<file path="config.mk">
export PLATFORM = ihp-sg13g2
export DESIGN_NAME = jlsemi_util_clkgate_ctrl
export DESIGN_NICKNAME = d
export VERILOG_FILES = /design/src/rtl/jlsemi_util_clkgate_ctrl.sv
export SDC_FILE = /design/constraint.sdc
export NUM_CORES = 1
export LEC_CHECK = 0
export ABC_AREA = 1
export BUFFER_PORTS_ARGS = -buffer_cell sg13g2_buf_1
export CORE_ASPECT_RATIO = 1.1
export CORE_MARGIN = 20
export CORE_UTILIZATION = 60
export CTS_BUF_LIST = sg13g2_buf_8 sg13g2_buf_16
export CTS_CLUSTER_DIAMETER = 100
export CTS_CLUSTER_SIZE = 4
export DETAILED_ROUTE_END_ITERATION = 16
export PLACE_DENSITY = 0.93
export SKIP_LAST_GASP = 1
export SYNTH_ARGS = -nofsm -noshare
export SYNTH_HDL_FRONTEND = slang
export SYNTH_SLANG_ARGS = --single-unit
</file>
<file path="constraint.sdc">
create_clock -name clk_i -period 2.9 [get_ports clk_i]
set_input_delay 0 -clock clk_i [delete_from_list [all_inputs] [get_ports clk_i]]
set_output_delay 0 -clock clk_i [all_outputs]
set_load 0.03 [all_outputs]
</file>
<file path="src/rtl/jlsemi_util_clkgate_ctrl.sv">
// Activity-based enable controller for the clock gate: opens the clock on request, waits out the
// gate's enable latency before flagging ready, closes after an idle timeout and holds a guard time.
module jlsemi_util_clkgate_ctrl #(
   parameter int EN_LAT = 3,
   parameter int IDLE_W = 8,
   parameter int CNT_W  = 16
) (
   input  logic              clk_i,
   input  logic              rstn_i,
   input  logic              req_i,
   input  logic              force_on_i,
   input  logic [IDLE_W-1:0] idle_timeout_i,
   input  logic              cnt_clr_i,
   output logic              clk_en_o,
   output logic              clk_rdy_o,
   output logic [2:0]        state_o,
   output logic [CNT_W-1:0]  wake_cnt_o
);

   // The delay counter serves both the latency guard and the idle timeout.
   localparam int DLY_W = (IDLE_W > 4) ? IDLE_W : 4;
   localparam logic [DLY_W-1:0] LAT_M1 = DLY_W'(EN_LAT - 1);

   typedef enum logic [2:0] {
      ST_OFF   = 3'd0,
      ST_WAKE  = 3'd1,
      ST_ON    = 3'd2,
      ST_IDLE  = 3'd3,
      ST_SLEEP = 3'd4
   } state_t;

   state_t           state_reg, state_next;
   logic [DLY_W-1:0] dly_reg, dly_next;
   logic             en_reg, en_next;
   logic             rdy_reg, rdy_next;
   logic [CNT_W-1:0] cnt_reg, cnt_next;
   logic             act;
   logic             wake_inc;

   assign act      = req_i | force_on_i;
   assign wake_inc = (state_reg == ST_OFF) && act;

   always_comb begin
      state_next = state_reg;
      dly_next   = dly_reg;
      case (state_reg)
         ST_OFF: begin
            if (act) begin
               state_next = ST_WAKE;
               dly_next   = LAT_M1;
            end
         end
         ST_WAKE: begin
            if (dly_reg == '0) state_next = ST_ON;
            else               dly_next   = dly_reg - 1'b1;
         end
         ST_ON: begin
            if (!act) begin
               if (idle_timeout_i == '0) begin
                  state_next = ST_SLEEP;
                  dly_next   = LAT_M1;
               end else begin
                  state_next = ST_IDLE;
                  dly_next   = DLY_W'(idle_timeout_i) - DLY_W'(1);
               end
            end
         end
         ST_IDLE: begin
            if (act) begin
               state_next = ST_ON;
            end else if (dly_reg == '0) begin
               state_next = ST_SLEEP;
               dly_next   = LAT_M1;
            end else begin
               dly_next = dly_reg - 1'b1;
            end
         end
         ST_SLEEP: begin
            if (dly_reg == '0) state_next = ST_OFF;
            else               dly_next   = dly_reg - 1'b1;
         end
         default: begin
            state_next = ST_OFF;
            dly_next   = '0;
         end
      endcase
   end

   // Outputs are decoded from the next state so they switch on the same edge as the state.
   always_comb begin
      en_next  = (state_next == ST_WAKE) || (state_next == ST_ON) || (state_next == ST_IDLE);
      rdy_next = (state_next == ST_ON) || (state_next == ST_IDLE);
   end

   always_comb begin
      cnt_next = cnt_reg;
      if (cnt_clr_i)
         cnt_next = '0;
      else if (wake_inc && (cnt_reg != {CNT_W{1'b1}}))
         cnt_next = cnt_reg + 1'b1;
   end

   always_ff @(posedge clk_i or negedge rstn_i) begin
      if (!rstn_i) begin
         state_reg <= ST_OFF;
         dly_reg   <= '0;
         en_reg    <= 1'b0;
         rdy_reg   <= 1'b0;
         cnt_reg   <= '0;
      end else begin
         state_reg <= state_next;
         dly_reg   <= dly_next;
         en_reg    <= en_next;
         rdy_reg   <= rdy_next;
         cnt_reg   <= cnt_next;
      end
   end

   assign clk_en_o   = en_reg;
   assign clk_rdy_o  = rdy_reg;
   assign state_o    = state_reg;
   assign wake_cnt_o = cnt_reg;

endmodule

</file>
== Word-level counts from Yosys, hierarchy flattened ==
Cells that the tools add are included.

* Register bits: 29
* Logic and storage cells: 49
* Input port bits: 13
* Output and inout port bits: 21

* Equality and inequality tests: 12
* Muxes and demuxes: 17
* Reduce and logical (&&, ||, !) cells: 11
* $add $sub $neg: 3
* Bitwise operators: 1

{| class="wikitable"
|+ Operators with widths
! operator !! number
|-
| 8-bit 2-to-1 mux || 6
|-
| 16-bit 2-to-1 mux || 2
|-
| 8-bit one-hot mux with 4 select lines || 1
|-
| 3-bit 2-to-1 mux || 7
|-
| 16-bit by 1-bit adder with 16-bit output, second input constant || 1
|-
| 8-bit logical NOT || 2
|-
| 16-bit != test, second input constant || 1
|-
| 8-bit by 1-bit subtractor with 8-bit output, second input constant || 2
|-
| 3-bit one-hot mux with 5 select lines || 1
|-
| 3-bit by 2-bit equality test with 1-bit output, second input constant || 4
|-
| 2-bit != test, second input constant || 4
|-
| 3-bit by 1-bit equality test with 1-bit output, second input constant || 2
|-
| 4-bit AND reduction || 1
|-
| 3-bit equality test, second input constant || 1
|-
| 3-bit logical NOT || 1
|-
| 1-bit logical OR || 3
|-
| 1-bit logical AND || 2
|-
| 2-bit nonzero test || 1
|-
| 2-bit OR reduction || 1
|-
| 1-bit bitwise OR || 1
|}

== Longest topological paths before layout ==
Gate-level depths: netlist (run 1).

* Word-level depth: 7
* Mapped depth: 15

== Least setup slack after synthesis (run 1) ==
No wires, ideal clock.

* Path type: reg-to-reg
* From: reg cnt_reg[0] (netlist: wake_cnt_o[0])
* To: reg cnt_reg[14] (netlist: wake_cnt_o[14])
* Arrival time: 1577 ps
* Required time: 2781 ps
* Cell stages (with the launch flop): 13
* Path slack: 1203 ps
* Cells stage by stage: dfrbpq_1 -> nand2_2 -> nor3_2 -> nand4_1 -> nor3_2 -> nand4_1 -> nor3_2 -> nand3_1 -> nand2_2 -> nand2_2 -> buf_4 -> nand2_1 -> nand2_1

* Cells in the longest elaborated chain, start to end: 3
* Elaborated cells on any way between the ends: 6

{| class="wikitable"
|+ Ends and longest elaborated chain
! element !! line !! source
|-
| start, declared || 36 || <nowiki>logic [CNT_W-1:0] cnt_reg, cnt_next;</nowiki>
|-
| start signal, assigned || 115 || <nowiki>cnt_reg <= cnt_next;</nowiki>
|-
| 16-bit by 1-bit adder with 16-bit output / 16-bit != test (equally long branches) || 100, 99 ||
|-
| 16-bit 2-to-1 mux / 1-bit logical AND (equally long branches) || 99 || <nowiki>else if (wake_inc && (cnt_reg != {CNT_W{1'b1}}))</nowiki>
|-
| 16-bit 2-to-1 mux / 2-bit nonzero test (equally long branches) || n/a ||
|}

Several ways; a longest one is shown, not always the timed one. The select of a mux whose other input is x is not followed.
A chain may end at the register's enable or synchronous reset.

== Worst setup path after layout (run 1) ==
* From: reg cnt_reg[0] (netlist: wake_cnt_o[0])
* To: reg cnt_reg[10] (netlist: wake_cnt_o[10])

Same word-level chain as after synthesis.

==> results of run 1 <==
[Yosys cell counts (all sizes together)]
library cell / count
a21oi: 13
a221oi: 2
a22oi: 3
and2: 1
buf: 7
dfrbpq: 28
inv: 40
nand2: 59
nand2b: 6
nand3: 18
nand3b: 1
nand4: 4
nor2: 41
nor2b: 1
nor3: 21
nor4: 1
o21ai: 9
[per-layer routing]
metal / vias to the layer above / wire (µm)
Metal4: 0 / 126
Metal5: - / 0
Metal1: 923 / -
Metal2: 715 / 3080
Metal3: 38 / 2100
[power groups by stage]
stage	Clock (W)	Sequential, W	Combinational (W)
floorplan	0	0.000677	0.000186
global placement	0	0.000658	0.000267
detailed placement	0	0.000659	0.000274
CTS	0.000213	0.000655	0.000274
global route	0.000223	0.000660	0.000308
finish	0.000209	0.000655	0.000275
[area by class of cell]
type,instances,area share
clock buffer,5,0.0333
sequential,28,0.387
multi-input combinational,180,0.427
inverter,40,0.0615
timing repair buffer,44,0.0902
[through the flow]
step | total power (W) | setup WS [ns]
finish | 0.00114 | 0.831
global route | 0.00119 | 0.670
CTS | 0.00114 | 0.866
detailed placement | 0.000933 | 0.887
global placement | 0.000925 | 1.03
floorplan | 0.000862 | 1.20
[final timing paths]
check                                   from             end  slack [ns]  depth (start not counted)
setup / recovery               wake_cnt_o[0]  wake_cnt_o[10]        0.83                         12
hold / removal             idle_timeout_i[7]      dly_reg[7]        0.05                          3
setup reg to reg               wake_cnt_o[0]  wake_cnt_o[10]        0.83                         12
hold reg to reg                   dly_reg[1]      dly_reg[1]        0.30                          2
max in group asynchronous             rstn_i      dly_reg[3]        2.43                          2
min in group asynchronous             rstn_i      dly_reg[6]        0.20                          1
[cells by family after synthesis]
group	count (synthesis)
buf+inv	47
simple gates	153
compound gates	27
flops	28
[critical path: stages, from the launching register on]
cell      delay [ns]
dfrbpq_1        0.23
nand2_2         0.08
nor3_2          0.13
nand4_1         0.24
nor3_2          0.18
nand4_1         0.25
nor3_2          0.15
nand3_1         0.14
nand2_2         0.06
buf_1           0.15
buf_1           0.18
nand3_1         0.11
nand2_1         0.06
==> results_dict.tcl, run 1 <==
set metrics [dict create \
    io_buffer_count 33 \
    setup_tns_ns 0 \
    synth.area.top_cells "dfrbpq_1, nand2_1, nor2_1, inv_1, nand3_1" \
    netSwitchingFraction 0.261 \
    layout-drive-gt1-share 0.0370 \
    max-cap-violations 0 \
    busiest_layer "Metal2" \
    grt_use_total 0.0584 \
    drt_iter0_drc 48 \
    ios 34 \
    rsz0062_at_grt "no" \
    vias_per_cell 5.64 \
    hp-class "in2reg" \
    num_vias 1676 \
    avgRoutedWirePerCell_um 17.9 \
    hold_viol 0 \
    synth_largest_area_cell "dfrbpq_1" \
    max-slew-margin-rel 0.860 \
    taps 0 \
    vdd_drop_max_mv 4.81 \
    netlist_area_um2 3160 \
    regArea_um2 1370 \
    grt_pass1_vias 1530 \
    placed_cell_area_um2 3420 \
    grt.metal2_usage 0.164 \
    required_ns 2.92 \
    htreeDepth 2 \
    p_clk_frac 0.183 \
    synth_top_area_frac 0.434 \
    power.leakage_nw 101 \
    antenna_found_initial 0 \
    synthCells 255 \
    cts_sinks 28 \
    design_area_um2 3540 \
    path_clk_slew_ns 0.03 \
    fin_hold_ws_ns 0.0477 \
    dieArea_um2 12700 \
    powerDensity_nw_per_um2 322 \
    insertion_delay_ns 0.14 \
    setup_viol 0 \
    post-route-period-util 0.713 \
    grt_pass1_wl_mm 8.70 \
    fp.dieW_um 109 \
    yosysSeqAreaShare 0.434 \
    worst_pin_slew_ns 0.350 \
    synth_compound_area_frac 0.0826 \
    start_util 0.642 \
    grt_overflow 0 \
    outcome "finished, final reports clean" \
    ys_ff_latch 28 \
    routed_wl_mm 5.31 \
    cts_setup_buffers 0 \
    core_area_um2 4930 \
    synth.distinct_cells 21 \
    p_switching_w 0.000297 \
    syn_avg_cell_area_um2 12.4 \
    mostFrequentLayoutCells "nand2_1, buf_1, nor2_1" \
    use_metal3 0.0804 \
    firstDrtPassIters 4 \
    nets 312 \
    fmax_mhz 483 \
    start_kind "flop" \
    cts_resized 0 \
    grt_max_degree 9 \
    final_cells 297 \
    cts_hold_buf 0 \
    ys_warn_count 1 \
    cts_root_buf "buf_8" \
    area_growth_pct 11.9 \
    worstPathArrival_ns 2.09 \
    metal4_usage 0 \
    drc_errors 0 \
    path_max_fanout 8 \
    fp.dieH_um 116 \
    yosys.area_share.simple 0.396 \
    cts_buffers 5 \
    largest_register_ffs 16 \
    skew_ns 0.00130 \
    p_int_w 0.000841 \
    clock_path_buffers 2 \
    synth_mux_area_frac 0 \
    synth_fp_nets 268 \
    seq_power_share 0.575 \
    period_minus_slack_ns 2.07 \
    dp_hpwl_mm 4.39 \
    rows 19 \
    crit_path_end_kind "flop" \
    drv_fanout 0 \
    nFillCells 252 \
    critPathKind "reg2reg" \
    multi_input_area_um2 1510 \
    finalMaxSlewViolations 0 \
    pwr-share-comb 0.242 \
    synth_xor_area_frac 0 \
    cts_tree "built" \
    postLayoutCoreUtil 0.718 \
    final_common_cell "nand2_1" \
    diodes 0 \
    dp.cells 292 \
    synth_comb_area_leader "simple AND/OR/NAND/NOR gates" \
    detail-route-antenna-nets 0 \
    gp_congestion 0.504 \
]
No activity file was read; power rests on OpenSTA's default activity.
==> run 2: changes to the inputs <==
Settings changed: CORE_UTILIZATION 60 to 56, PLACE_DENSITY 0.93 to 0.88.
Clock period 2.9 ns to 2.15 ns, I/O delays scaled along.
==> results_dict.tcl, run 2 (synthesized netlist as in run 1, its figures left out) <==
set metrics [dict create \
    ios 34 \
    htreeDepth 2 \
    crit_path_end_kind "flop" \
    worst_pin_slew_ns 0.385 \
    cp_cell_sequence "nand2_2, nor3_2, nand4_1, buf_2, nor3_2, nand4_1, nor3_2, nand3_1, nand2_2, buf_1, buf_1, nand3_1, nand2_1" \
    p_int_w 0.00114 \
    power.leakage_nw 123 \
    final_common_cell "nand2_1" \
    cts_root_buf "buf_8" \
    taps 0 \
    hold_viol 0 \
    layout-drive-gt1-share 0.0400 \
    cts_tree "built" \
    cp_num_buf_inv 3 \
    firstDrtPassIters 4 \
    max-cap-violations 0 \
    dp_hpwl_mm 4.44 \
    largest_register_ffs 16 \
    cts_resized 0 \
    core_area_um2 5370 \
    vias_per_cell 5.60 \
    num_vias 1681 \
    routed_wl_mm 5.48 \
    drc_errors 0 \
    required_ns 2.18 \
    p_clk_frac 0.187 \
    hp-class "in2reg" \
    drt_iter0_drc 74 \
    fmax_mhz 502 \
    gp_congestion 0.492 \
    path_common_cell "nor3_2" \
    antenna_found_initial 0 \
    period_minus_slack_ns 1.99 \
    setup_tns_ns 0 \
    dieArea_um2 13300 \
    critPathTopFamily "simple AND/OR/NAND/NOR gates" \
    drv_fanout 0 \
    grt_use_total 0.0602 \
    io_buffer_count 33 \
    grt_pass1_wl_mm 9.03 \
    worstPathArrival_ns 2.02 \
    cts_sinks 28 \
    finalMaxSlewViolations 0 \
    critPathKind "reg2reg" \
    max-slew-margin-rel 0.846 \
    skew_ns 0.00130 \
    diodes 0 \
    grt_pass1_vias 1568 \
    avgRoutedWirePerCell_um 18.3 \
    path_clk_slew_ns 0.03 \
    cts_buffers 5 \
    nets 315 \
    rsz0062_at_grt "no" \
    start_kind "flop" \
    nFillCells 302 \
    netSwitchingFraction 0.267 \
    mostFrequentLayoutCells "nand2_1, buf_1, nor2_1" \
    post-route-period-util 0.926 \
    area_growth_pct 12.7 \
    fp.dieH_um 119 \
    p_total_w 0.00155 \
    rows 20 \
    start_util 0.589 \
    powerDensity_nw_per_um2 435 \
    grt_max_degree 9 \
    grt_overflow 0 \
    seq_power_share 0.571 \
    cpPeakStageDelay_ns 0.23 \
    p_switching_w 0.000414 \
    outcome "finished, final reports clean" \
    fp.dieW_um 112 \
    detail-route-antenna-nets 0 \
    vdd_drop_max_mv 4.42 \
    insertion_delay_ns 0.14 \
    crit_path_top_delay_cell "dfrbpq_1" \
    pwr-share-comb 0.242 \
    setup_viol 0 \
    clock_path_buffers 2 \
    path_max_fanout 8 \
]
-- run 2: final cells by class --
| cell class | instances | area, µm² | area share |
|---|---|---|---|
| clock buffer | 5 | 118 | 0.0331 |
| sequential | 28 | 1370 | 0.385 |
| inverter | 40 | 218 | 0.0611 |
| multi-input combinational | 180 | 1510 | 0.425 |
| timing repair buffer | 47 | 343 | 0.0962 |
-- run 2: metal layers --
layer   share of wire  GRT usage  wire length, µm  vias to the layer above
Metal2           0.56      0.171             3080                      725
Metal4          0.024          0              133                        0
Metal1              -          -                -                      928
Metal5              0          0                0                        -
Metal3           0.41     0.0820             2270                       28
-- run 2: worst register-to-register path: stages, from the launching register on --
cell	delay, ns
dfrbpq_1	0.23
nand2_2	0.08
nor3_2	0.13
nand4_1	0.13
buf_2	0.11
nor3_2	0.12
nand4_1	0.23
nor3_2	0.15
nand3_1	0.14
nand2_2	0.08
buf_1	0.17
buf_1	0.16
nand3_1	0.10
nand2_1	0.05
-- run 2: metrics by stage --
step | util | hold slack [ns] | cell area [µm²] | cells | setup slack (ns)
detailed placement | 0.639 | 0.193 | 3430 | 293 | 0.149
floorplan | - | 0.0970 | 3160 | 255 | 0.453
global route | 0.664 | 0.0543 | 3560 | 300 | 0.00762
finish | 0.664 | 0.0423 | 3560 | 300 | 0.158
global placement | 0.639 | 0.188 | 3430 | 293 | 0.292
CTS | 0.660 | 0.0379 | 3550 | 298 | 0.125
-- run 2: final timing paths --
check	startpoint	to	slack, ns	depth (start not counted)
setup / recovery	wake_cnt_o[0]	wake_cnt_o[5]	0.16	13
hold / removal	idle_timeout_i[7]	dly_reg[7]	0.04	3
setup reg to reg	wake_cnt_o[0]	wake_cnt_o[5]	0.16	13
hold reg to reg	dly_reg[4]	dly_reg[4]	0.29	2
max in group asynchronous	rstn_i	state_o[1]	1.44	3
min in group asynchronous	rstn_i	wake_cnt_o[10]	0.18	1
-- run 2: power groups by stage --
| stage | clock (W) | sequential (W) | combinational (W) |
|---|---|---|---|
| 2_1_floorplan | 0 | 0.000913 | 0.000250 |
| 3_3_place_gp | 0 | 0.000887 | 0.000363 |
| 3_5_place_dp | 0 | 0.000892 | 0.000375 |
| 4_1_cts | 0.000295 | 0.000886 | 0.000376 |
| 5_1_grt | 0.000312 | 0.000894 | 0.000426 |
| 6_report | 0.000289 | 0.000885 | 0.000375 |
-- run 2: what timing repair did --
| action | 4_1_cts | 5_1_grt |
|---|---|---|
| hold buffers | 0 | 0 |
| setup endpoints to repair | 0 | 5 |
| setup buffers | 0 | 2 |
